**src/rtl/mul10_sequencer.sv**
```systemverilog
// Shift-and-add multiply sequencer for the 10-bit ALU.
// Steps an external ripple-carry adder through WIDTH iterations and
// accumulates a 2*WIDTH-bit unsigned product in {acc_hi, acc_lo}.
module mul10_sequencer #(
  parameter int WIDTH = 10,
  parameter int CNT_W = 4
) (
  input  logic               clk,
  input  logic               rst_n,
  input  logic               start,
  input  logic [WIDTH-1:0]   op_a,
  input  logic [WIDTH-1:0]   op_b,
  output logic               busy,
  output logic               done,
  output logic [2*WIDTH-1:0] product,
  output logic [WIDTH-1:0]   add_a,
  output logic [WIDTH-1:0]   add_b,
  output logic               add_cin,
  input  logic [WIDTH-1:0]   add_sum,
  input  logic               add_cout
);

  typedef enum logic [1:0] {
    IDLE = 2'd0,
    RUN  = 2'd1,
    DONE = 2'd2
  } state_t;

  localparam logic [CNT_W-1:0] LAST_ITER = CNT_W'(WIDTH - 1);

  state_t           state;
  state_t           state_nxt;
  logic             accept;
  logic [CNT_W-1:0] cnt;
  logic [WIDTH-1:0] mcand;
  logic [WIDTH-1:0] acc_hi;
  logic [WIDTH-1:0] acc_lo;

  // State register; reset mid-RUN simply drops back to IDLE with no done pulse.
  always_ff @(posedge clk or negedge rst_n) begin
    if (!rst_n) begin
      state <= IDLE;
    end else begin
      state <= state_nxt;
    end
  end

  // Next-state, handshake outputs and adder operand selection.
  always_comb begin
    state_nxt = state;
    accept    = 1'b0;
    busy      = 1'b0;
    done      = 1'b0;
    add_a     = '0;
    add_b     = '0;
    add_cin   = 1'b0;
    case (state)
      IDLE: begin
        if (start) begin
          accept    = 1'b1;
          state_nxt = RUN;
        end
      end
      RUN: begin
        busy  = 1'b1;
        add_a = acc_hi;
        // Multiplier LSB gates whether the multiplicand is added this step.
        add_b = acc_lo[0] ? mcand : '0;
        if (cnt == LAST_ITER) begin
          state_nxt = DONE;
        end
      end
      DONE: begin
        done = 1'b1;
        // A start seen here is taken immediately for back-to-back products.
        if (start) begin
          accept    = 1'b1;
          state_nxt = RUN;
        end else begin
          state_nxt = IDLE;
        end
      end
      default: begin
        state_nxt = IDLE;
      end
    endcase
  end

  // Operand capture on acceptance, then one shift-and-add step per RUN cycle.
  always_ff @(posedge clk or negedge rst_n) begin
    if (!rst_n) begin
      cnt    <= '0;
      mcand  <= '0;
      acc_hi <= '0;
      acc_lo <= '0;
    end else if (accept) begin
      cnt    <= '0;
      mcand  <= op_a;
      acc_hi <= '0;
      acc_lo <= op_b;
    end else if (state == RUN) begin
      // The adder carry-out becomes the new MSB, so the shift never overflows.
      cnt                    <= cnt + 1'b1;
      {acc_hi, acc_lo}       <= {add_cout, add_sum, acc_lo[WIDTH-1:1]};
    end
  end

  assign product = {acc_hi, acc_lo};

endmodule
```
**config.mk**
```make
export PLATFORM = ihp-sg13g2
export DESIGN_NAME = mul10_sequencer
export DESIGN_NICKNAME = d
export VERILOG_FILES = /design/src/rtl/mul10_sequencer.sv
export SDC_FILE = /design/constraint.sdc
export NUM_CORES = 1
export LEC_CHECK = 0
export ABC_AREA = 1
export BUFFER_PORTS_ARGS = -buffer_cell sg13g2_buf_2
export CAP_MARGIN = 0
export CORE_UTILIZATION = 40
export DETAILED_ROUTE_END_ITERATION = 8
export GPL_TIMING_DRIVEN = 0
export PLACE_DENSITY = 0.75
export SETUP_SLACK_MARGIN = 0.5
export SLEW_MARGIN = 20
export SYNTH_ARGS = -nofsm -noshare
export SYNTH_HDL_FRONTEND = slang
export SYNTH_SLANG_ARGS = --single-unit
```
**constraint.sdc**
```tcl
create_clock -name clk -period 1.25 [get_ports clk]
set_input_delay 0.25 -clock clk [delete_from_list [all_inputs] [get_ports clk]]
set_output_delay 0.25 -clock clk [all_outputs]
set_load 0.005 [all_outputs]
```
[Word-level counts from Yosys, hierarchy flattened]
Index checks and enable logic that the tools add are counted.
Word-level totals
  register bits after elaboration: 36
  bits of input ports: 34
  output and inout port bits: 43
  word-level logic and storage cells: 32
Operators by class
  add/sub/neg operators: 1
  equality and inequality tests: 5
  mux-type cells: 17
  reduce and logical (&&, ||, !) cells: 4
Operators with widths (count)
  $mux W10: 7
  $mux W4: 2
  $pmux W2 S3: 1
  $mux W1: 5
  $add A4 B1 Y4 const B: 1
  $eq A4 B4 Y1 const B: 1
  $mux W2: 2
  $ne A2 B2 Y1 const B: 2
  $eq A2 B1 Y1 const B: 1
  $eq A2 B2 Y1 const B: 1
  $logic_not A2 Y1: 1
  $reduce_and A2 Y1: 1
  $reduce_bool A2 Y1: 1
  $reduce_or A2 Y1: 1

[Logic depth before layout (Yosys ltp)]
Gate-level depths: netlist of the first run.
  word-level depth: 4
  mapped depth: 7

[Worst setup path after synthesis of the first run]
OpenSTA, ideal clock, no wires.
  path type: flip-flop to output port
  start point: register state[0]
  end point: output add_b[6]
  arrival time: 0.734 ns
  setup slack: 0.266 ns
  stages on the path, launching flop included: 5
  path through: dfrbpq_1 inv_4 nor2_2 nand2_2 nor2_2
Between the ends
  word-level cells in the longest chain between the ends: 2
Ends and longest elaborated chain
  start, declared: line 31  | state_t state;
  start signal, assigned: line 44  | state <= state_nxt;
  $eq A2 B1 Y1: line 57  | case (state)
  $mux W10: line 57
  end, declared: line 17  | output logic [WIDTH-1:0] add_b,
Every way passes these cells.

[Final worst setup path of the first run]
  start point: register state[0]
  end point: register acc_hi[0]
Between the ends
  word-level cells in the longest chain between the ends: 4
Ends and longest elaborated chain
  $eq A2 B2 Y1 or $logic_not A2 Y1 (tied branches): line 57
  $reduce_or A2 Y1 (no source line)
  $mux W1
  $mux W10 or $reduce_bool A2 Y1 (tied branches)
  end signal, assigned: line 104  | {acc_hi, acc_lo} <= {add_cout, add_sum, acc_lo[WIDTH-1:1]};
  end, declared: line 36  | logic [WIDTH-1:0] acc_hi;
Parallel ways exist; a longest one is shown, timed or not.
A chain may end at the register's enable or synchronous reset.

==> results of run 1 <==
area by class of cell:
class | count | area, µm²
plain buffers | 7 | 170.6
clock buffers | 12 | 152.4
clock inverters | 4 | 21.77
fillers | 380 | 2602
inverters | 18 | 123.4
multi-input cells | 138 | 1357
flip-flops and latches | 36 | 1782
tie cells | 1 | 7.258
repair buffers | 128 | 1504
cell usage after synthesis:
master / instances
sg13g2_dfrbpq_1: 36
sg13g2_nand2_2: 3
sg13g2_buf_1: 1
sg13g2_a21oi_1: 4
sg13g2_nor2_2: 2
sg13g2_nor2_1: 24
sg13g2_mux2_1: 9
sg13g2_inv_2: 1
sg13g2_buf_8: 1
sg13g2_nand2b_1: 3
sg13g2_buf_2: 4
sg13g2_inv_1: 15
sg13g2_nand2_1: 57
sg13g2_tielo: 1
sg13g2_buf_4: 1
sg13g2_nor3_1: 1
sg13g2_nand3_1: 11
sg13g2_inv_4: 2
sg13g2_nor2b_2: 9
sg13g2_and2_1: 1
sg13g2_o21ai_1: 11
sg13g2_nor2b_1: 3
sequential cells by signal (all words and copies together), names as in the netlist:
| name | cells |
|---|---|
| mcand | 10 |
| acc_lo | 10 |
| state | 2 |
| cnt | 4 |
| acc_hi | 10 |
through the flow:
step           cells  TNS (ns)
2_1_floorplan    200         0
5_1_grt          344   -0.2741
3_3_place_gp     275         0
3_5_place_dp     289    -1.803
4_1_cts          333         0
6_report         344  -0.04651
critical path: cells and delay by family (launching register included):
kind	cells	cell delay [ns]
flops	1	0.20
compound gates	1	0.03
buf+inv	12	0.80
simple gates	2	0.12
cell families after synthesis:
kind of cell           after synthesis
other                                1
muxes                                9
AOI/OAI and AO/OA                   15
buffers and inverters               25
and+or+nand+nor                    114
DFF                                 36
worst paths after layout:
check | start | endpoint | slack (ns) | cells past startpoint
min in group asynchronous | rst_n | mcand[6] | 0.36 | 2
hold reg to reg | acc_lo[7] | acc_lo[7] | 0.31 | 2
hold / removal | add_sum[9] | acc_hi[8] | 0.19 | 3
setup / recovery | state[0] | acc_hi[0] | -0.05 | 15
max in group asynchronous | rst_n | acc_hi[4] | 0.53 | 4
setup reg to reg | state[0] | acc_hi[0] | -0.05 | 15
layer usage:
metal / up-vias / global-route usage (%) / wire length [µm]
Metal2: 772 / 18.78 / 4722
Metal3: 37 / 10.27 / 3325
Metal5: - / 0 / 0
Metal1: 942 / - / -
Metal4: 0 / 0.1829 / 183
cell usage in the layout (no fill, tap or decap):
cell / synthesis / layout
sg13g2_buf_4: 1 / 13
sg13g2_a21oi_2: 0 / 3
sg13g2_nor3_2: 0 / 1
sg13g2_o21ai_1: 11 / 11
sg13g2_a21oi_1: 4 / 1
sg13g2_nand2b_1: 3 / 3
sg13g2_dfrbpq_1: 36 / 26
sg13g2_nor2_1: 24 / 5
sg13g2_inv_4: 2 / 2
sg13g2_and2_1: 1 / 1
sg13g2_nand2_2: 3 / 10
sg13g2_nor2b_2: 9 / 12
sg13g2_inv_1: 15 / 18
sg13g2_inv_8: 0 / 1
sg13g2_buf_1: 1 / 23
sg13g2_buf_16: 0 / 4
sg13g2_nand2_1: 57 / 50
sg13g2_nand3_1: 11 / 11
sg13g2_dfrbpq_2: 0 / 10
sg13g2_buf_2: 4 / 85
sg13g2_tielo: 1 / 1
sg13g2_buf_8: 1 / 22
sg13g2_mux2_1: 9 / 9
sg13g2_nor2_2: 2 / 21
sg13g2_inv_2: 1 / 1
where the power goes:
part           internal (mW)  switching (mW)
combinational           1.71            1.18
sequential              2.34           0.210
clock                  0.300           0.285
what timing repair did:
action / in CTS / in global routing
hold buffers: 0 / 0
pin swaps: 3 / 11
gates resized for setup: 54 / 48
setup buffers: 28 / 11
endpoints found under the setup margin: 104 / 78
==> out/summary.log, run 1 <==
[detailed_routing] final routed wirelength across all metal layers 8231 µm
[clock_tree] number of levels the H-tree was split into 3
[power_and_ir_drop] Pwr Total 6.021 mW
[logic_synthesis] average instance area after synthesis 15.96 µm²
[setup_path] CP endpoint kind flip-flop
[clock_tree] clock tree from TritonCTS built
[logic_synthesis] largest family of logic cells by synthesized area simple AND/OR/NAND/NOR gates
[die] ports placed on the boundary 77
[timing] unrepaired setup endpoints after global routing yes
[grt] initial antenna violation count 0
[timing] min Tclk post-route 1.297 ns
[timing] final clock period utilization by the worst path 103.7%
[logic_synthesis] compound-cell area share of the yosys netlist 4.264%
[detailed_routing] overall via count from detail_route 1751
[logic_synthesis] area of the mapped netlist 0.003192 mm²
[cells_and_area] number of antenna repair diodes 0
[detailed_routing] per-cell routed wire length 23.93 µm
[timing] Final Skew 0.007807 ns
[power_and_ir_drop] IR Drop Worst-Case VDD 9.581 mV
[hold_path] Tightest Hold Check Type in2reg
[grt] vias in the first global route 1763
[detailed_routing] average via count per standard cell 5.090
[setup_path] most numerous cell on the critical path sg13g2_buf_2
[placed_design] number of port buffers 75
[job] maxcap violations 0
[timing] Worst Tran Pin Value 0.2584 ns
[timing] Worst Hold Slack 0.1850 ns
[placed_design] worst-case setup slack after placement -0.1251 ns
[logic_synthesis] sequential fraction of the synthesis area 55.26%
[grt] maximum number of pins on one net before global-route repair 9
[setup_path] Slowest Stage Delay on Critical Path 0.20 ns
[clock_tree] number of buffers added by the clock tree synthesis step 9
[die] Taps Inserted 0
[logic_synthesis] fraction of post-synthesis cell area in the top cell type by area 55.26%
[setup_path] worst path arrival time 1.39 ns
[detailed_routing] number of nets still failing antenna checks after routing 0
[setup_path] Required @ worst endpoint 1.35 ns
[detailed_routing] Initial DRT Pass Iterations 4
[die] height of the chip 124.3 µm
[timing] count of final max-slew check failures 0
[logic_synthesis] post-synth cell types 22
[cells_and_area] final core area utilization 66.30%
[power_and_ir_drop] leakage power summed over all cells 211.4 nW
[die] die boundary width 124.3 µm
[die] placeable core region 0.007720 mm²
[power_and_ir_drop] Power per Cell Area 1176 mW/mm²
[timing] number of hold violations in the final report 0
[logic_synthesis] most area-hungry cell type in the Yosys netlist sg13g2_dfrbpq_1
[logic_synthesis] simple-gate share of the synthesized area 29.11%
[status] outcome finished, violations left
[cells_and_area] finished layout cell area 0.005118 mm²
[grt] first-pass GRT wire length 11850 µm
[die] effective utilization at floorplan 41.34%
[placed_design] standard cell area after detailed placement 0.004062 mm²
[clock_tree] clock insertion delay at the later pin of the skew report 0.22 ns
[timing] highest attainable clock frequency 771.3 MHz
[timing] final worst setup slack -0.04651 ns
[grt] global-route congestion overflow total 0
[die] total die area 0.01546 mm²
[status] failing checks negative setup slack
[setup_path] path type of the worst setup path reg2reg
[setup_path] Cell Chain, Critical Path inv_4, nor2_2, buf_1, buf_1, buf_2, buf_2, buf_2, buf_2, buf_2, buf_2, buf_1, buf_1, buf_2, nand2_2, o21ai_1
[timing] worst slew margin relative to its limit 89.69%
[setup_path] kind of start point of the critical path flip-flop
[setup_path] cell with the biggest individual delay on the critical path sg13g2_dfrbpq_2
[logic_synthesis] cell types occupying the most area after synthesis sg13g2_dfrbpq_1, sg13g2_nand2_1, sg13g2_nor2_1, sg13g2_mux2_1, sg13g2_nor2b_2
[logic_synthesis] XOR/XNOR share of the synthesized area 0%
[timing] total setup violations reported at the end of the flow 1
[cells_and_area] share of final-layout standard cells stronger than drive strength 1 53.78%
[setup_path] Max Fanout on Critical Path 2
[placed_design] global placer's final weighted congestion 0.5271
[logic_synthesis] mux cell area share after synthesis 5.117%
[logic_synthesis] synthesized netlist net count 234
[logic_synthesis] post-synthesis register bit count 36
[detailed_routing] number of design-rule violations left by the first detailed-router iteration 93
[timing] number of max-fanout violations in the final report 0
[grt] total track usage 7.027%
[clock_tree] CTS root buffer sg13g2_buf_4
[cells_and_area] final net count 373
[die] total number of placement rows 23
[clock_tree] Clock Sinks 36
[clock_tree] Longest Clk Path Bufs 2
[cells_and_area] synthesis-to-finish area growth 60.38%
[clock_tree] Clock transition at path regs 0.04 ns
[placed_design] Post-DP HPWL 5523 µm
[detailed_routing] number of DRC violations after detailed routing 0
[logic_synthesis] gate count after technology mapping 200
[logic_synthesis] warning count from the yosys run 1
(Power assumes the default switching activity.)
==> inputs of run 2 (changes only) <==
--- a/config.mk
+++ b/config.mk
@@ -5,13 +5,13 @@
 export SDC_FILE = /design/constraint.sdc
 export NUM_CORES = 1
 export LEC_CHECK = 0
-export ABC_AREA = 1
+export ABC_AREA = 0
 export BUFFER_PORTS_ARGS = -buffer_cell sg13g2_buf_2
 export CAP_MARGIN = 0
 export CORE_UTILIZATION = 40
 export DETAILED_ROUTE_END_ITERATION = 8
 export GPL_TIMING_DRIVEN = 0
-export PLACE_DENSITY = 0.75
+export PLACE_DENSITY = 0.76
 export SETUP_SLACK_MARGIN = 0.5
 export SLEW_MARGIN = 20
 export SYNTH_ARGS = -nofsm -noshare
==> out/summary.log, run 2 <==
[timing] Worst Hold Slack 0.1915 ns [+0.006508 ns]
[power_and_ir_drop] switching part of the total 26.38% [-1.4 points]
[cells_and_area] finished layout cell area 0.005220 mm² [+2.0%]
[cells_and_area] synthesis-to-finish area growth 73.00%
[power_and_ir_drop] share of power burned in the clock network 8.7% [-1.0 points]
[logic_synthesis] area of the mapped netlist 0.003017 mm² [-5.5%]
[power_and_ir_drop] power share of the combinational group 52.1% [+4.2 points]
[logic_synthesis] Post-synth top flop sg13g2_dfrbpq_1
[cells_and_area] share of final-layout standard cells stronger than drive strength 1 52.43% [-1.4 points]
[clock_tree] number of levels the H-tree was split into 3 [unchanged]
[die] ports placed on the boundary 77 [unchanged]
[detailed_routing] overall via count from detail_route 1624 [-7.3%]
[logic_synthesis] synthesized netlist net count 192 [-18%]
[power_and_ir_drop] Pwr Total 6.481 mW [+7.6%]
[status] failing checks negative setup slack
[detailed_routing] WL Metal3 3592 µm [+8.0%]
[grt] initial antenna violation count 0 [unchanged]
[setup_path] R2R Path End acc_lo[9]
[placed_design] Post-DP HPWL 5322 µm [-3.6%]
[detailed_routing] number of design-rule violations left by the first detailed-router iteration 128 [+38%]
[power_and_ir_drop] leakage power summed over all cells 180.9 nW [-14%]
[cells_and_area] Top Registers acc_hi (10), acc_lo (10), mcand (10)
[die] effective utilization at floorplan 41.99% [+0.66 points]
[die] height of the chip 121.9 µm [-2.0%]
[die] total die area 0.01485 mm² [-3.9%]
[logic_synthesis] fraction of post-synthesis cell area in the top cell type by area 58.45% [+3.2 points]
[hold_path] Min-Delay Path Depth 3 [unchanged]
[timing] worst slew margin relative to its limit 90.49% [+0.79 points]
[logic_synthesis] most area-hungry cell type in the Yosys netlist sg13g2_dfrbpq_1
[timing] unrepaired setup endpoints after global routing yes
[placed_design] worst-case setup slack after placement -0.1095 ns [+0.01558 ns]
[setup_path] Required @ worst endpoint 1.36 ns [about the same]
[logic_synthesis] gate count after technology mapping 158 [-21%]
[placed_design] global placer's final weighted congestion 0.4959 [-5.9%]
[timing] final worst setup slack -0.02860 ns [+0.01791 ns]
[detailed_routing] Initial DRT Pass Iterations 4 [unchanged]
[hold_path] Hold Crit Start add_cout
[timing] highest attainable clock frequency 782.1 MHz [+1.4%]
[hold_path] sink of the worst hold path acc_hi[9]
[timing] Worst Tran Pin Value 0.2385 ns [-0.01991 ns]
[cells_and_area] number of antenna repair diodes 0 [unchanged]
[cells_and_area] final net count 341 [-8.6%]
[power_and_ir_drop] power spent charging and discharging nets 1.709 mW [+2.3%]
[setup_path] depth of the worst register-to-register path 12 [-3]
[clock_tree] clock tree from TritonCTS built
[clock_tree] count of hold-fix buffers inserted at cts 0 [unchanged]
[power_and_ir_drop] Power per Cell Area 1242 mW/mm² [+5.5%]
[power_and_ir_drop] sequential group share of total power 39.3% [-3.0 points]
[setup_path] Max Fanout on Critical Path 2 [unchanged]
[logic_synthesis] warning count from the yosys run 1 [unchanged]
[status] outcome finished, violations left
[logic_synthesis] post-synthesis register bit count 36 [unchanged]
[logic_synthesis] post-synth cell types 25 [+14%]
[clock_tree] Clock Sinks 36 [unchanged]
[timing] final clock period utilization by the worst path 102.3% [-1.4 points]
[grt] maximum number of pins on one net before global-route repair 9 [unchanged]
[timing] min Tclk post-route 1.279 ns [-0.01791 ns]
[timing] count of final max-slew check failures 0 [unchanged]
[timing] total setup violations reported at the end of the flow 2 [+1]
[timing] setup_tns -0.04239 ns [+0.004120 ns]
[detailed_routing] Metal4 Wirelength 239 µm [+31%]
[timing] number of max-fanout violations in the final report 0 [unchanged]
[grt] total track usage 7.472% [+0.44 points]
[logic_synthesis] most instantiated library cell after synthesis sg13g2_dfrbpq_1
[detailed_routing] per-cell routed wire length 29.60 µm [+24%]
[setup_path] worst path arrival time 1.39 ns [about the same]
[clock_tree] Clock transition at path regs 0.05 ns [about the same]
[detailed_routing] average via count per standard cell 5.256 [+3.3%]
[setup_path] kind of start point of the critical path flip-flop
[setup_path] CP endpoint kind flip-flop
[power_and_ir_drop] IR Drop Worst-Case VDD 12.54 mV [+31%]
[placed_design] number of port buffers 75 [unchanged]
[detailed_routing] Metal2 wire length 5314 µm [+13%]
[placed_design] standard cell area after detailed placement 0.003856 mm² [-5.1%]
[detailed_routing] number of DRC violations after detailed routing 0 [unchanged]
[detailed_routing] number of nets still failing antenna checks after routing 0 [unchanged]
[logic_synthesis] average instance area after synthesis 19.10 µm² [+20%]
[cells_and_area] most frequent cells in the layout sg13g2_buf_2, sg13g2_buf_1, sg13g2_mux2_1
[cells_and_area] fill cell total of the finished layout 310 [-18%]
[die] placeable core region 0.007185 mm² [-6.9%]
[grt] first-pass GRT wire length 11860 µm [about the same]
[logic_synthesis] cell types occupying the most area after synthesis sg13g2_dfrbpq_1, sg13g2_mux2_1, sg13g2_nor2_1, sg13g2_o21ai_1, sg13g2_and2_1
[grt] vias in the first global route 1654 [-6.2%]
[die] die boundary width 121.9 µm [-2.0%]
[setup_path] worst reg2reg setup slack -0.03 ns [+0.02 ns]
[timing] number of hold violations in the final report 0 [unchanged]
[die] total number of placement rows 22 [-4.3%]
[clock_tree] Longest Clk Path Bufs 2 [unchanged]
[clock_tree] clock insertion delay at the later pin of the skew report 0.22 ns [about the same]
[cells_and_area] most frequent standard cell in the layout excluding fill and tap cells sg13g2_buf_2
[grt] global-route congestion overflow total 0 [unchanged]
[logic_synthesis] sequential fraction of the synthesis area 58.45% [+3.2 points]
[job] maxcap violations 0 [unchanged]
[clock_tree] CTS root buffer sg13g2_buf_4
[hold_path] Tightest Hold Check Type in2reg
[detailed_routing] final routed wirelength across all metal layers 9146 µm [+11%]
[setup_path] origin of the critical flop-to-flop path state[1]
[clock_tree] number of buffers added by the clock tree synthesis step 9 [unchanged]
[logic_synthesis] commonest cells in the synthesized netlist sg13g2_dfrbpq_1, sg13g2_mux2_1, sg13g2_nor2_1
[power_and_ir_drop] internal power component 4.771 mW [+9.7%]
[setup_path] path type of the worst setup path reg2reg
[die] Taps Inserted 0 [unchanged]
[timing] Final Skew 0.007178 ns [-0.0006295 ns]
[run 2: changes by cell type after synthesis, moves of 4 or more]
cell	before	now
sg13g2_mux2_1	9	22
sg13g2_nand2_1	57	10
sg13g2_nand3_1	11	1
sg13g2_nor2b_2	9	0
sg13g2_and2_1	1	11
sg13g2_a21oi_1	4	0
sg13g2_nor3_1	1	6
[run 2: what timing repair did]
item / CTS / global route
gates resized for setup: 83 / 33
endpoints found under the setup margin: 66 / 78
gates cloned: 0 / 0
pin swaps: 7 / 2
setup buffers: 32 / 16
[run 2: critical path, stage by stage, from the launching register on]
cell             delay (ns)
sg13g2_dfrbpq_2        0.20
sg13g2_nand2b_2        0.13
sg13g2_buf_2           0.10
sg13g2_inv_4           0.03
sg13g2_buf_8           0.07
sg13g2_buf_8           0.06
sg13g2_buf_8           0.06
sg13g2_buf_1           0.05
sg13g2_buf_1           0.07
sg13g2_buf_1           0.07
sg13g2_buf_2           0.08
sg13g2_mux2_1          0.15
sg13g2_mux2_1          0.11
[run 2: power groups by stage]
stage	clock network (mW)	logic, mW	registers [mW]
3_3_place_gp	0	1.64	2.51
2_1_floorplan	0	0.969	2.49
6_report	0.561	3.37	2.55
3_5_place_dp	0	1.74	2.53
4_1_cts	0.553	2.79	2.50
5_1_grt	0.613	3.59	2.58
[run 2: how the worst max path moves through the flow]
| stage | start | to | slack [ns] |
|---|---|---|---|
| after CTS | state[1] | add_b[4] | 0.02 |
| after global routing | state[1] | acc_lo[9] | -0.08 |
| after floorplan | state[1] | add_b[0] | 0.38 |
| after detailed placement | state[1] | add_a[1] | -0.11 |
| after global placement | state[1] | add_b[6] | 0.19 |
| final | state[1] | acc_lo[9] | -0.03 |
[run 2: kinds of logic after synthesis]
family	share of synthesized area, %
AOI/OAI and AO/OA	4.327
and+or+nand+nor	16.42
xor gates and xnor gates	0.9621
other	0.2405
muxes	13.23
buffers and inverters	6.374
DFF	58.45
[run 2: routing by layer]
metal	track usage (%)	share of wire (%)
Metal2	19.97	58
Metal3	10.98	39
Metal4	0	2.6
Metal5	0	0
[run 2: cell type report]
| class | count | area, µm² | area share, % |
|---|---|---|---|
| Clock inverter | 4 | 21.77 | 0.4171 |
| Clock buffer | 9 | 130.6 | 2.503 |
| Sequential cell | 36 | 1791 | 34.31 |
| Multi-Input combinational cell | 97 | 1130 | 21.65 |
| Timing Repair Buffer | 138 | 1827 | 35.00 |
| Tie cell | 1 | 7.258 | 0.1390 |
| Inverter | 15 | 87.09 | 1.668 |
| Buffer | 9 | 225.0 | 4.310 |
[run 2: through the flow]
stage / cells / utilization, %
after floorplan: 158 / -
after global placement: 233 / 52.15
after detailed placement: 248 / 53.66
after CTS: 293 / 67.63
after global routing: 309 / 72.65
final: 309 / 72.65
==> inputs of run 3 (changes only) <==
--- a/config.mk
+++ b/config.mk
@@ -12,6 +12,7 @@
 export DETAILED_ROUTE_END_ITERATION = 8
 export GPL_TIMING_DRIVEN = 0
 export PLACE_DENSITY = 0.76
+export REMOVE_ABC_BUFFERS = 1
 export SETUP_SLACK_MARGIN = 0.5
 export SLEW_MARGIN = 20
 export SYNTH_ARGS = -nofsm -noshare
==> out/summary.log, run 3 (synthesized netlist as in run 2, its figures left out) <==
[power_and_ir_drop] IR Drop Worst-Case VDD 8.411 mV [-33%]
[detailed_routing] WL Metal3 2906 µm [-19%]
[setup_path] Required @ worst endpoint 1.00 ns [-0.36 ns]
[setup_path] worst reg2reg setup slack 0.16 ns [+0.19 ns]
[power_and_ir_drop] leakage power summed over all cells 206.9 nW [+14%]
[setup_path] path type of the worst setup path reg2out
[cells_and_area] final standard cell count with taps included and fillers excluded 281 [-9.1%]
[setup_path] CP endpoint kind primary output
[grt] total track usage 6.390% [-1.1 points]
[die] effective utilization at floorplan 41.99% [unchanged]
[timing] highest attainable clock frequency 849.6 MHz [+8.6%]
[die] ports placed on the boundary 77 [unchanged]
[timing] number of max-fanout violations in the final report 0 [unchanged]
[detailed_routing] average via count per standard cell 4.964 [-5.5%]
[detailed_routing] final routed wirelength across all metal layers 6952 µm [-24%]
[detailed_routing] overall via count from detail_route 1395 [-14%]
[grt] vias in the first global route 1507 [-8.9%]
[cells_and_area] share of final-layout standard cells stronger than drive strength 1 46.98% [-5.5 points]
[clock_tree] number of buffers added by the clock tree synthesis step 9 [unchanged]
[detailed_routing] Initial DRT Pass Iterations 4 [unchanged]
[detailed_routing] Metal4 Wirelength 48 µm [-80%]
[timing] unrepaired setup endpoints after global routing yes
[detailed_routing] per-cell routed wire length 24.74 µm [-16%]
[detailed_routing] Metal2 wire length 3997 µm [-25%]
[grt] maximum number of pins on one net before global-route repair 9 [unchanged]
[clock_tree] clock insertion delay at the later pin of the skew report 0.22 ns [about the same]
[timing] Final Skew 0.004223 ns [-0.002954 ns]
[clock_tree] clock tree from TritonCTS built
[setup_path] R2R Path End acc_lo[9]
[clock_tree] Longest Clk Path Bufs 2 [unchanged]
[power_and_ir_drop] Power per Cell Area 1192 mW/mm² [-4.0%]
[clock_tree] Clock transition at path regs 0.04 ns [about the same]
[die] die boundary width 121.9 µm [unchanged]
[timing] setup_tns 0 ns [+0.04239 ns]
[cells_and_area] number of antenna repair diodes 0 [unchanged]
[cells_and_area] most frequent standard cell in the layout excluding fill and tap cells sg13g2_buf_2
[timing] total setup violations reported at the end of the flow 0 [-2]
[cells_and_area] final net count 313 [-8.2%]
[placed_design] Post-DP HPWL 5174 µm [-2.8%]
[clock_tree] Clock Sinks 36 [unchanged]
[power_and_ir_drop] Pwr Total 5.311 mW [-18%]
[die] total number of placement rows 22 [unchanged]
[grt] first-pass GRT wire length 10100 µm [-15%]
[job] maxcap violations 0 [unchanged]
[placed_design] global placer's final weighted congestion 0.5305 [+7.0%]
[hold_path] Hold Crit Start add_sum[7]
[setup_path] depth of the worst register-to-register path 9 [-3]
[setup_path] kind of start point of the critical path flip-flop
[grt] initial antenna violation count 0 [unchanged]
[die] Taps Inserted 0 [unchanged]
[hold_path] Min-Delay Path Depth 3 [unchanged]
[cells_and_area] Top Registers acc_hi (10), acc_lo (10), mcand (10)
[status] outcome completed
[die] placeable core region 0.007185 mm² [unchanged]
[timing] count of final max-slew check failures 0 [unchanged]
[timing] final clock period utilization by the worst path 94.17% [-8.1 points]
[timing] min Tclk post-route 1.177 ns [-0.1015 ns]
[cells_and_area] synthesis-to-finish area growth 47.62%
[cells_and_area] final core area utilization 61.99% [-11 points]
[cells_and_area] most frequent cells in the layout sg13g2_buf_2, sg13g2_buf_1, sg13g2_dfrbpq_1
[die] total die area 0.01485 mm² [unchanged]
[hold_path] Tightest Hold Check Type in2reg
[detailed_routing] number of DRC violations after detailed routing 0 [unchanged]
[grt] global-route congestion overflow total 0 [unchanged]
[setup_path] origin of the critical flop-to-flop path state[1]
[die] height of the chip 121.9 µm [unchanged]
[detailed_routing] number of design-rule violations left by the first detailed-router iteration 76 [-41%]
[clock_tree] number of levels the H-tree was split into 3 [unchanged]
[detailed_routing] number of nets still failing antenna checks after routing 0 [unchanged]
[timing] worst slew margin relative to its limit 90.05% [-0.43 points]
[clock_tree] CTS root buffer sg13g2_buf_4
[setup_path] worst path arrival time 0.93 ns [-0.46 ns]
[timing] number of hold violations in the final report 0 [unchanged]
[placed_design] post-placement cell count 242 [-2.4%]
[placed_design] number of port buffers 75 [unchanged]
[setup_path] Max Fanout on Critical Path 8 [+6]
[hold_path] sink of the worst hold path acc_hi[6]
[timing] Worst Tran Pin Value 0.2494 ns [+0.01090 ns]
-- run 3: repair_timing --
item,4_1_cts,5_1_grt
resized for setup,46,27
setup buffers,17,9
hold buffers,0,0
endpoints found under the setup margin,68,78
pin swaps,3,6
-- run 3: how the worst max path moves through the flow --
stage / cells after the start / start / to
2_1_floorplan: 2 / start / mcand[0]
3_3_place_gp: 3 / start / mcand[5]
3_5_place_dp: 8 / state[1] / acc_lo[9]
4_1_cts: 6 / state[1] / add_b[6]
5_1_grt: 6 / state[1] / add_b[6]
6_report: 6 / state[1] / add_b[6]
-- run 3: through the flow --
stage	setup slack (ns)	area, µm²	hold WS [ns]
after CTS	0.04882	4193	0.1745
after global placement	-0.1732	3589	0.2676
final	0.07291	4454	0.1800
after floorplan	0.1299	2908	0.2479
after global routing	-0.005390	4454	0.1623
after detailed placement	-0.2553	3720	0.2713
-- run 3: layer usage --
metal   up-vias  share of wire, %  track usage [%]
Metal1      790                 -                -
Metal2      590                57            16.30
Metal3       15                42            9.990
Metal4        0              0.69                0
Metal5        -                 0                0
-- run 3: power breakdown --
group | switching, mW | internal (mW)
clock | 0.278 | 0.273
sequential | 0.187 | 2.34
combinational | 0.877 | 1.36
-- run 3: final cells by class --
class | instances | area (µm²)
Fill cell | 372 | 2731
Sequential cell | 36 | 1787
Timing Repair Buffer | 119 | 1319
Multi-Input combinational cell | 97 | 1105
Clock buffer | 9 | 130.6
Inverter | 15 | 83.46
Clock inverter | 4 | 21.77
Tie cell | 1 | 7.258
-- run 3: worst max-delay path: stages, from the launching register on --
cell,delay (ns)
sg13g2_dfrbpq_2,0.18
sg13g2_nand2b_2,0.11
sg13g2_buf_8,0.09
sg13g2_nor2_2,0.07
sg13g2_buf_8,0.09
sg13g2_and2_1,0.09
sg13g2_buf_2,0.07
